File: src/rtl/q8_pkg.sv
// Shared types and constants for the 1011 serial pattern detector.
// Holds the state encoding and the pattern value.
package q8_pkg;

  typedef enum logic [2:0] {
    IDLE  = 3'd0,
    S1    = 3'd1,
    S10   = 3'd2,
    S101  = 3'd3,
    S1011 = 3'd4
  } seq_state_t;

  localparam logic [3:0] PATTERN = 4'b1011;

  function automatic seq_state_t next_state(
    input seq_state_t s,
    input logic       b
  );
    seq_state_t n;
    n = IDLE;
    unique case (s)
      IDLE:    n = b ? S1    : IDLE;
      S1:      n = b ? S1    : S10;
      S10:     n = b ? S101  : IDLE;
      S101:    n = b ? S1011 : S10;
      S1011:   n = b ? S1    : S10;
      default: n = IDLE;
    endcase
    return n;
  endfunction

endpackage

File: src/rtl/sat_counter.sv
// Saturating match counter with a sticky overflow flag.
// Overflow latches when an increment arrives at full scale.
module sat_counter #(
  parameter int CNT_W = 8
) (
  input  logic             clk,
  input  logic             reset,
  input  logic             inc,
  output logic [CNT_W-1:0] count,
  output logic             overflow
);

  localparam logic [CNT_W-1:0] MAX = {CNT_W{1'b1}};

  always_ff @(posedge clk) begin
    if (reset) begin
      count    <= '0;
      overflow <= 1'b0;
    end else if (inc) begin
      if (count == MAX) overflow <= 1'b1;
      else              count    <= count + 1'b1;
    end
  end

endmodule

File: src/rtl/seq_detect_1011.sv
// Moore detector for serial pattern 1,0,1,1 with overlap.
// Counts matches through a saturating counter.
module seq_detect_1011
  import q8_pkg::*;
#(
  parameter int CNT_W = 8
) (
  input  logic             clk,
  input  logic             reset,
  input  logic             din,
  input  logic             en,
  output logic             match,
  output logic [CNT_W-1:0] count,
  output logic             overflow
);

  seq_state_t state;
  logic       hit;

  // hit marks the edge that enters S1011
  assign hit   = en && (next_state(state, din) == S1011);
  assign match = (state == S1011);

  always_ff @(posedge clk) begin
    if (reset)   state <= IDLE;
    else if (en) state <= next_state(state, din);
  end

  sat_counter #(
    .CNT_W(CNT_W)
  ) u_cnt (
    .clk     (clk),
    .reset   (reset),
    .inc     (hit),
    .count   (count),
    .overflow(overflow)
  );

endmodule

File: config.mk
export PLATFORM = ihp-sg13g2
export DESIGN_NAME = seq_detect_1011
export DESIGN_NICKNAME = d
export VERILOG_FILES = /design/src/rtl/q8_pkg.sv /design/src/rtl/sat_counter.sv /design/src/rtl/seq_detect_1011.sv
export SDC_FILE = /design/constraint.sdc
export NUM_CORES = 1
export LEC_CHECK = 0
export CORE_AREA = 17 17 80 83
export DETAILED_ROUTE_END_ITERATION = 10
export DIE_AREA = 0 0 97 100
export DONT_BUFFER_PORTS = 1
export GPL_TIMING_DRIVEN = 0
export HOLD_SLACK_MARGIN = 0.06
export PLACE_DENSITY_LB_ADDON = 0.08
export SYNTH_ARGS = -nofsm -noshare
export SYNTH_HDL_FRONTEND = slang
export SYNTH_SLANG_ARGS = --single-unit
File: constraint.sdc
create_clock -name clk -period 1.3 [get_ports clk]
set_input_delay 0.195 -clock clk [delete_from_list [all_inputs] [get_ports clk]]
set_output_delay 0.195 -clock clk [all_outputs]
set_load 0.01 [all_outputs]
==> results of run 1 <==
[cell type report]
| class | instances | area share |
|---|---|---|
| Buffer | 1 | 0.00565 |
| Clock buffer | 3 | 0.0212 |
| Inverter | 3 | 0.0127 |
| Multi-Input combinational cell | 55 | 0.429 |
| Sequential cell | 12 | 0.458 |
| Tie cell | 12 | 0.0678 |
| Timing Repair Buffer | 1 | 0.00565 |
[placed cells by master (no fill, tap or decap), types with 3 or more instances in the layout]
| cell type | synthesis | final |
|---|---|---|
| a21oi_1 | 10 | 10 |
| and2_1 | 6 | 6 |
| buf_2 | 0 | 3 |
| dfrbpq_1 | 12 | 12 |
| inv_1 | 3 | 3 |
| nand2_1 | 3 | 3 |
| nor2_1 | 7 | 7 |
| nor2b_1 | 5 | 5 |
| nor3_1 | 5 | 5 |
| o21ai_1 | 3 | 3 |
| tiehi | 1 | 12 |
[cell usage after synthesis, drive strengths merged]
cell    count  area share
nand3b      2       0.022
a221oi      1       0.012
or3         1       0.011
dfrbpq     12        0.50
and2        6       0.047
and3        1       0.011
o21ai       3       0.023
nor3        6       0.053
nand2b      2       0.016
mux2        2       0.031
buf         1      0.0062
and4        3       0.039
inv         3       0.014
nor2        7       0.043
or2         1      0.0093
a21oi      10       0.078
nand2       3       0.019
nor2b       6       0.050
tiehi       1      0.0062
nand4       1      0.0093
[metrics by stage]
stage / utilization / instances / instance area (µm²) / power (mW)
floorplan: - / 83 / 1250 / 0.522
global placement: 0.331 / 83 / 1250 / 0.525
detailed placement: 0.333 / 84 / 1260 / 0.525
CTS: 0.340 / 87 / 1280 / 0.647
global route: 0.340 / 87 / 1280 / 0.665
finish: 0.340 / 87 / 1280 / 0.641
[power by group through the flow]
stage	sequential, mW	clock [mW]	combinational (mW)
after CTS	0.498	0.133	0.0163
after floorplan	0.509	0	0.0133
after global routing	0.496	0.149	0.0192
final	0.499	0.126	0.0164
after global placement	0.509	0	0.0158
after detailed placement	0.509	0	0.0163
[state kept, by name, summed over array words and instances (netlist names)]
name and flops:
state 3, u_cnt.count 8, u_cnt.overflow 1
[routing by layer]
| layer | GRT usage | vias up | routed length [µm] |
|---|---|---|---|
| Metal5 | 0 | - | 0 |
| Metal4 | 0 | 0 | 0 |
| Metal3 | 0.0509 | 0 | 883 |
| Metal2 | 0.0799 | 206 | 1030 |
| Metal1 | - | 277 | - |
[logic make-up after synthesis]
group                  after synthesis  share of synthesized area
buffers and inverters                4                     0.0202
other                                1                    0.00620
DFF                                 12                      0.502
AOI/OAI and AO/OA                   14                      0.113
muxes                                2                     0.0310
and+or+nand+nor                     39                      0.327
[critical path: stages (launching register included)]
cell      delay [ns]
dfrbpq_1        0.27
nand4_1         0.18
nor3_2          0.21
nor2b_2         0.18
mux2_1          0.16
[how the worst max path moves through the flow]
stage	end	slack, ns	depth (start not counted)
2_1_floorplan	u_cnt.count[4]$_SDFFE_PP0P_	0.35	4
3_3_place_gp	u_cnt.count[4]$_SDFFE_PP0P_	0.18	4
3_5_place_dp	u_cnt.count[4]$_SDFFE_PP0P_	0.17	4
4_1_cts	u_cnt.count[4]$_SDFFE_PP0P_	0.15	4
5_1_grt	u_cnt.count[4]$_SDFFE_PP0P_	0.04	4
6_report	u_cnt.count[4]$_SDFFE_PP0P_	0.18	4
==> impl_metrics.py, run 1 <==
metrics = {
    "final_layout": {
        "nets": 93,
        "n_fill_cell": 249,
        "diodes": 0,
        "register_area_um2": 588,
        "drive_above_1_share": 0.0805,
        "multiInputGateArea_um2": 552,
        "syn_to_final_growth_pct": 9.77,
    },
    "die": {
        "pin_count": 14,
        "die_w_um": 97,
        "die_y_um": 100,
        "rows": 16,
        "die_area_um2": 9700,
        "tap_cells": 0,
        "core_um2": 3770,
        "start_util": 0.310,
    },
    "clock_tree": {
        "root_buffer": "buf_2",
        "hold_buffers": 0,
        "htreeDepth": 1,
        "clk_latency_ns": 0.17,
        "clkTransAtPathRegs_ns": 0.07,
        "cts_buffer_depth": 2,
        "ctsResizeCount": 0,
        "cts_setup_buffers": 0,
        "cts_buffers": 3,
        "cts_sinks": 12,
        "tritoncts": "done",
    },
    "global_route": {
        "grt_pass1_vias": 529,
        "grt_max_degree": 9,
        "grt_first_pass_wirelength_um": 3120,
        "overflow": 0,
        "antenna_found_initial": 0,
        "grt_usage": 0.0316,
    },
    "critical_path": {
        "cp.arrival_ns": 1.18,
        "worstRegToRegCells": 4,
        "crit_type": "reg -> reg",
        "worstPathRequired_ns": 1.36,
        "start_kind": "flop",
        "startpoint": "u_cnt.count[0]$_SDFFE_PP0P_",
        "cp-end-kind": "flop",
        "r2r_end": "u_cnt.count[4]$_SDFFE_PP0P_",
        "path_max_fanout": 6,
        "reg2reg_from": "u_cnt.count[0]$_SDFFE_PP0P_",
        "r2r_setup_slack_ns": 0.18,
    },
    "worst_hold_path": {
        "hold_depth": 2,
        "hp-start": "en",
        "min_path_type": "in -> reg",
        "whs_endpoint": "state[0]$_SDFFE_PP0P_",
    },
    "power": {
        "power.density_nw_per_um2": 499,
        "swShare": 0.142,
        "pwr-share-seq": 0.778,
        "switchingPower_mw": 0.0912,
        "irDropWorstVdd_mv": 2.67,
        "p_int_mw": 0.549,
        "leakagePower_nw": 158,
        "clkPwrFrac": 0.196,
        "p_comb_frac": 0.026,
    },
    "route": {
        "wl_per_cell_um": 22.0,
        "ant_nets": 0,
        "drt-initial-drc-count": 16,
        "wirelength_um": 1920,
        "routed-via-count": 483,
        "drcViolationCount": 0,
        "via_per_inst": 5.55,
        "firstDrtPassIters": 2,
    },
    "timing": {
        "finalMaxSlewViolations": 0,
        "finalSetupTns_ns": 0,
        "setup_ws_ns": 0.181,
        "hold_slack_ns": 0.159,
        "finalCritPeriodShare": 0.860,
        "worst_pin_slew_ns": 0.212,
        "min_period_ns": 1.12,
        "relSlewSlack": 0.915,
        "rsz0062_at_grt": "no",
        "hold_viol": 0,
        "fmax_ghz": 0.894,
        "drv_fanout": 0,
        "setup_violations": 0,
        "clock_skew_ns": 0.00508,
    },
    "synth": {
        "seq_area_frac_synth": 0.502,
        "yosysUniqueCellTypes": 23,
        "syn_inst": 72,
        "ys_seq_elements": 12,
        "netlist_area_um2": 1170,
        "ys.warnings.count": 1,
        "avgSynthCellArea_um2": 16.3,
    },
    "place": {
        "routabilityCongestion": 0.451,
        "port_buffers": 0,
        "place_hpwl_um": 1520,
        "pre_cts_ws_ns": 0.171,
    },
    "run_status": {
        "status": "complete, no violations",
    },
    "run": {
        "maxCapViolations": 0,
    },
}
No activity file was read; power rests on OpenSTA's default activity.
==> inputs of run 2 (changes only) <==
--- a/config.mk
+++ b/config.mk
@@ -6,7 +6,7 @@
 export NUM_CORES = 1
 export LEC_CHECK = 0
-export CORE_AREA = 17 17 80 83
+export CORE_AREA = 18 18 81 84
 export DETAILED_ROUTE_END_ITERATION = 10
-export DIE_AREA = 0 0 97 100
+export DIE_AREA = 0 0 99 102
 export DONT_BUFFER_PORTS = 1
 export GPL_TIMING_DRIVEN = 0
==> constraint.sdc (replaced) <==
create_clock -name clk -period 1.3 [get_ports clk]
set_input_delay 0.325 -clock clk [delete_from_list [all_inputs] [get_ports clk]]
set_output_delay 0.325 -clock clk [all_outputs]
set_load 0.05 [all_outputs]
==> run 2 against run 1 <==
Against the previous run: clock-buffer cell count did not move; design area rose by 0.56%; largest power group unchanged; register-to-register slack got worse by 0.07 ns; largest cell class unchanged; flip-flop and latch count did not move; hold slack improved by 0.12 ns; die area rose by 4.1%; first-iteration DRC count rose by 75%; power rose by 0.21%; clock skew fell by 0.0016 ns.
==> impl_metrics.py, run 2 (synthesized netlist as in run 1, its figures left out) <==
metrics = {
    "run_status": {
        "status": "complete, no violations",
    },
    "critical_path": {
        "worstRegToRegCells": 4,
        "crit_type": "reg -> reg",
        "cpMaxStageDelayCell": "dfrbpq_1",
        "slowest_delay_ns": 0.39,
        "r2r_setup_slack_ns": 0.11,
        "crit_end": "u_cnt.count[1]$_SDFFE_PP0P_",
        "r2r_end": "u_cnt.count[1]$_SDFFE_PP0P_",
        "startpoint": "u_cnt.count[4]$_SDFFE_PP0P_",
        "crit_buf_inv": 0,
        "reg2reg_from": "u_cnt.count[4]$_SDFFE_PP0P_",
        "worstPathRequired_ns": 1.36,
        "cp-end-kind": "flop",
        "cp.arrival_ns": 1.25,
        "path_max_fanout": 7,
        "cp_top_family": "simple AND/OR/NAND/NOR gates",
        "crit_chain": "and4_2 > nor2b_1 > nor3_1 > mux2_1",
        "start_kind": "flop",
        "cp_num_cells": 4,
    },
    "final_layout": {
        "top_register": "u_cnt.count",
        "syn_to_final_growth_pct": 10.4,
        "drive_above_1_share": 0.126,
        "utilization": 0.322,
        "layout_commonest_cell": "tiehi",
        "n_fill_cell": 273,
        "diodes": 0,
        "finish.instance_area_um2": 1290,
        "top_regs": "u_cnt.count (8), state (3), u_cnt.overflow (1)",
        "layout_common_cells": "tiehi, a21oi_1, dfrbpq_1",
        "nets": 93,
        "largest_reg_flops": 8,
    },
    "clock_tree": {
        "cts_buffer_depth": 2,
        "root_buffer": "buf_2",
        "cts_sinks": 12,
        "hold_buffers": 0,
        "clk_latency_ns": 0.17,
        "clkTransAtPathRegs_ns": 0.07,
        "htreeDepth": 1,
        "cts_buffers": 3,
        "tritoncts": "done",
    },
    "timing": {
        "fmax_ghz": 0.844,
        "worst_pin_slew_ns": 0.309,
        "finalCritPeriodShare": 0.912,
        "min_period_ns": 1.19,
        "rsz0062_at_grt": "no",
        "setup_violations": 0,
        "hold_viol": 0,
        "finalMaxSlewViolations": 0,
        "clock_skew_ns": 0.00347,
        "drv_fanout": 0,
        "setup_ws_ns": 0.115,
        "relSlewSlack": 0.877,
        "finalSetupTns_ns": 0,
    },
    "place": {
        "port_buffers": 0,
        "placed_area_um2": 1260,
        "routabilityCongestion": 0.460,
        "pre_cts_ws_ns": 0.0253,
        "place_hpwl_um": 1540,
    },
    "global_route": {
        "overflow": 0,
        "grt_pass1_vias": 469,
        "grt_max_degree": 9,
        "antenna_found_initial": 0,
        "grt_usage": 0.0297,
        "grt_first_pass_wirelength_um": 3100,
    },
    "power": {
        "power.density_nw_per_um2": 497,
        "pwr-share-seq": 0.778,
        "switchingPower_mw": 0.0921,
        "clkPwrFrac": 0.196,
        "leakagePower_nw": 171,
        "swShare": 0.143,
        "p_comb_frac": 0.026,
        "p_int_mw": 0.550,
        "total_power_mw": 0.642,
        "irDropWorstVdd_mv": 2.71,
    },
    "route": {
        "wl_metal3_um": 845,
        "firstDrtPassIters": 4,
        "routed-via-count": 487,
        "wirelength_um": 2040,
        "metal4WireLength_um": 0,
        "via_per_inst": 5.60,
        "ant_nets": 0,
        "drt-initial-drc-count": 28,
        "drcViolationCount": 0,
        "wl_per_cell_um": 23.4,
        "wl_metal2_um": 1190,
    },
    "die": {
        "start_util": 0.292,
        "pin_count": 14,
        "core_um2": 4010,
        "rows": 17,
        "die_w_um": 99,
        "die_y_um": 102,
        "die_area_um2": 10100,
        "tap_cells": 0,
    },
    "worst_hold_path": {
        "min_path_type": "in -> reg",
    },
    "run": {
        "maxCapViolations": 0,
    },
}
==> run 2: cell count changes in the layout (fill, tap and decap cells not counted) <==
cell,change
dfrbpq_1,-4
dfrbpq_2,+4
==> run 2: area by class of cell <==
| class | instances | area, µm² | area share |
|---|---|---|---|
| buffer | 1 | 7.26 | 0.00562 |
| clock buffer | 3 | 27.2 | 0.0211 |
| inverter | 3 | 16.3 | 0.0126 |
| multi-input combinational | 55 | 552 | 0.427 |
| sequential | 12 | 595 | 0.461 |
| tie | 12 | 87.1 | 0.0674 |
| timing repair buffer | 1 | 7.26 | 0.00562 |
==> run 2: worst min path at each step <==
| stage | start | to | slack (ns) | cells past startpoint |
|---|---|---|---|---|
| 2_1_floorplan | state[2]$_SDFFE_PP0P_ | state[2]$_SDFFE_PP0P_ | 0.31 | 2 |
| 3_3_place_gp | state[2]$_SDFFE_PP0P_ | state[2]$_SDFFE_PP0P_ | 0.34 | 2 |
| 5_1_grt | en | state[0]$_SDFFE_PP0P_ | 0.27 | 2 |
| 6_report | en | state[0]$_SDFFE_PP0P_ | 0.28 | 2 |
| 4_1_cts | en | state[0]$_SDFFE_PP0P_ | 0.28 | 2 |
| 3_5_place_dp | state[2]$_SDFFE_PP0P_ | state[2]$_SDFFE_PP0P_ | 0.35 | 2 |
==> run 2: power groups by stage <==
stage | Clock (mW) | Sequential, mW | Combinational [mW]
3_5_place_dp | 0 | 0.509 | 0.0165
4_1_cts | 0.132 | 0.498 | 0.0164
3_3_place_gp | 0 | 0.509 | 0.0155
6_report | 0.126 | 0.499 | 0.0166
2_1_floorplan | 0 | 0.509 | 0.0134
5_1_grt | 0.148 | 0.497 | 0.0189
==> run 2: repair_timing <==
| action | 4_1_cts | 5_1_grt |
|---|---|---|
| gates resized for setup | 2 | 2 |
| setup buffers | 0 | 0 |
| hold endpoints to repair | 0 | 0 |
| cloned | 0 | 0 |
| setup endpoints to repair | 1 | 1 |
==> run 2: metrics by stage <==
| stage | hold slack (ns) | std cells |
|---|---|---|
| floorplan | 0.308 | 83 |
| global placement | 0.342 | 83 |
| detailed placement | 0.345 | 84 |
| CTS | 0.276 | 87 |
| global route | 0.269 | 87 |
| finish | 0.282 | 87 |
==> run 2: per-layer routing <==
layer,share of wire,vias to the layer above,GRT usage
Metal1,-,280,-
Metal2,0.58,207,0.0752
Metal3,0.42,0,0.0465
Metal4,0,0,0
Metal5,0,-,0
==> inputs of run 3 (changes only) <==
MAX_ROUTING_LAYER = Metal4   (was default)
RECOVER_POWER = 100   (was default)
TNS_END_PERCENT = 20   (was default)
==> run 3 against run 2 <==
Against the previous run: hold slack gained 0.00051 ns; register-to-register slack about the same; power is 0.13% lower; first-iteration DRC count stayed put; via count decreased by 0.21%; clock-buffer cell count is the same; critical endpoint unchanged.
==> impl_metrics.py, run 3 (synthesized netlist as in run 1, its figures left out) <==
metrics = {
    "global_route": {
        "overflow": 0,
        "antenna_found_initial": 0,
        "grt_first_pass_wirelength_um": 3100,
        "grt_usage": 0.0410,
        "grt_max_degree": 9,
        "grt_pass1_vias": 464,
    },
    "power": {
        "total_power_mw": 0.641,
        "switchingPower_mw": 0.0912,
        "p_comb_frac": 0.026,
        "p_int_mw": 0.550,
        "leakagePower_nw": 171,
        "pwr-share-seq": 0.779,
        "swShare": 0.142,
        "power.density_nw_per_um2": 498,
        "irDropWorstVdd_mv": 2.72,
        "clkPwrFrac": 0.195,
    },
    "timing": {
        "clock_skew_ns": 0.00393,
        "relSlewSlack": 0.877,
        "finalCritPeriodShare": 0.904,
        "finalSetupTns_ns": 0,
        "fmax_ghz": 0.851,
        "min_period_ns": 1.18,
        "hold_slack_ns": 0.282,
        "finalMaxSlewViolations": 0,
        "drv_fanout": 0,
        "rsz0062_at_grt": "no",
        "setup_violations": 0,
        "worst_pin_slew_ns": 0.309,
        "hold_viol": 0,
    },
    "route": {
        "firstDrtPassIters": 4,
        "wirelength_um": 2040,
        "metal4WireLength_um": 0,
        "drcViolationCount": 0,
        "routed-via-count": 486,
        "drt-initial-drc-count": 28,
        "top_layer_used": "Metal3",
        "ant_nets": 0,
        "via_per_inst": 5.59,
        "wl_metal2_um": 1190,
        "wl_per_cell_um": 23.4,
        "wl_metal3_um": 844,
    },
    "clock_tree": {
        "htreeDepth": 1,
        "tritoncts": "done",
        "clk_latency_ns": 0.17,
        "clkTransAtPathRegs_ns": 0.07,
        "cts_buffers": 3,
        "root_buffer": "buf_2",
        "cts_sinks": 12,
        "cts_buffer_depth": 2,
        "hold_buffers": 0,
    },
    "critical_path": {
        "r2r_setup_slack_ns": 0.12,
        "worstRegToRegCells": 4,
        "start_kind": "flop",
        "crit_end": "u_cnt.count[1]$_SDFFE_PP0P_",
        "cp-end-kind": "flop",
        "reg2reg_from": "u_cnt.count[4]$_SDFFE_PP0P_",
        "r2r_end": "u_cnt.count[1]$_SDFFE_PP0P_",
        "cp.arrival_ns": 1.24,
        "worstPathRequired_ns": 1.36,
        "path_max_fanout": 7,
        "startpoint": "u_cnt.count[4]$_SDFFE_PP0P_",
        "crit_type": "reg -> reg",
    },
    "worst_hold_path": {
        "hold_depth": 2,
        "min_path_type": "in -> reg",
    },
    "final_layout": {
        "top_regs": "u_cnt.count (8), state (3), u_cnt.overflow (1)",
        "nets": 93,
        "layout_common_cells": "tiehi, a21oi_1, dfrbpq_1",
        "largest_reg_flops": 8,
        "diodes": 0,
        "top_register": "u_cnt.count",
        "syn_to_final_growth_pct": 10.1,
        "layout_commonest_cell": "tiehi",
        "n_fill_cell": 274,
        "drive_above_1_share": 0.115,
        "fin_cells": 87,
    },
    "place": {
        "place_hpwl_um": 1540,
        "dp.cells": 84,
        "port_buffers": 0,
        "routabilityCongestion": 0.567,
    },
    "run": {
        "maxCapViolations": 0,
    },
    "die": {
        "rows": 17,
        "core_um2": 4010,
        "start_util": 0.292,
        "die_y_um": 102,
        "pin_count": 14,
        "die_w_um": 99,
        "die_area_um2": 10100,
        "tap_cells": 0,
    },
    "run_status": {
        "status": "complete, no violations",
    },
}
[run 3: cell count changes in the layout (fill, tap and decap cells not counted)]
| cell | previous run | this run |
|---|---|---|
| nor2b_1 | 5 | 6 |
| nor2b_2 | 1 | 0 |
[run 3: critical path, cell delays in order (launching register included)]
cell and delay (ns):
dfrbpq_1 0.39, and4_2 0.27, nor2b_1 0.19, nor3_1 0.08
mux2_1 0.14
[run 3: layer usage]
metal / GRT usage / vias up
Metal4: 0 / 0
Metal2: 0.0752 / 206
Metal1: - / 280
Metal5: - / -
Metal3: 0.0465 / 0
[run 3: final cells by class]
cell class | count | area [µm²] | share of cell area
plain buffers | 1 | 7.26 | 0.00563
multi-input cells | 55 | 548 | 0.425
flip-flops and latches | 12 | 595 | 0.462
tie cells | 12 | 87.1 | 0.0676
inverters | 3 | 16.3 | 0.0127
repair buffers | 1 | 7.26 | 0.00563
clock buffers | 3 | 27.2 | 0.0211
[run 3: how the worst min path moves through the flow]
stage                                startpoint               endpoint  slack [ns]
after detailed placement  state[2]$_SDFFE_PP0P_  state[2]$_SDFFE_PP0P_        0.35
after CTS                                    en  state[0]$_SDFFE_PP0P_        0.28
after global placement    state[2]$_SDFFE_PP0P_  state[2]$_SDFFE_PP0P_        0.34
after global routing                         en  state[0]$_SDFFE_PP0P_        0.27
final                                        en  state[0]$_SDFFE_PP0P_        0.28
after floorplan           state[2]$_SDFFE_PP0P_  state[2]$_SDFFE_PP0P_        0.31
[run 3: stage by stage]
| stage | util | setup slack (ns) | cell area (µm²) |
|---|---|---|---|
| after floorplan | - | 0.188 | 1250 |
| after global placement | 0.312 | 0.0196 | 1250 |
| after detailed placement | 0.314 | 0.0253 | 1260 |
| after CTS | 0.321 | 0.0180 | 1290 |
| after global routing | 0.321 | 0.0239 | 1290 |
| final | 0.321 | 0.124 | 1290 |
[run 3: power groups by stage]
stage	combinational (mW)	clock, mW	sequential, mW
global route	0.0189	0.148	0.497
global placement	0.0155	0	0.509
floorplan	0.0134	0	0.509
finish	0.0167	0.125	0.499
CTS	0.0164	0.132	0.498
detailed placement	0.0165	0	0.509
[run 3: what timing repair did]
action / 4_1_cts / 5_1_grt
endpoints found under the hold margin: 0 / 0
setup buffers: 0 / 0
endpoints found under the setup margin: 1 / 1
gates cloned: 0 / 0
gates resized for setup: 2 / 2
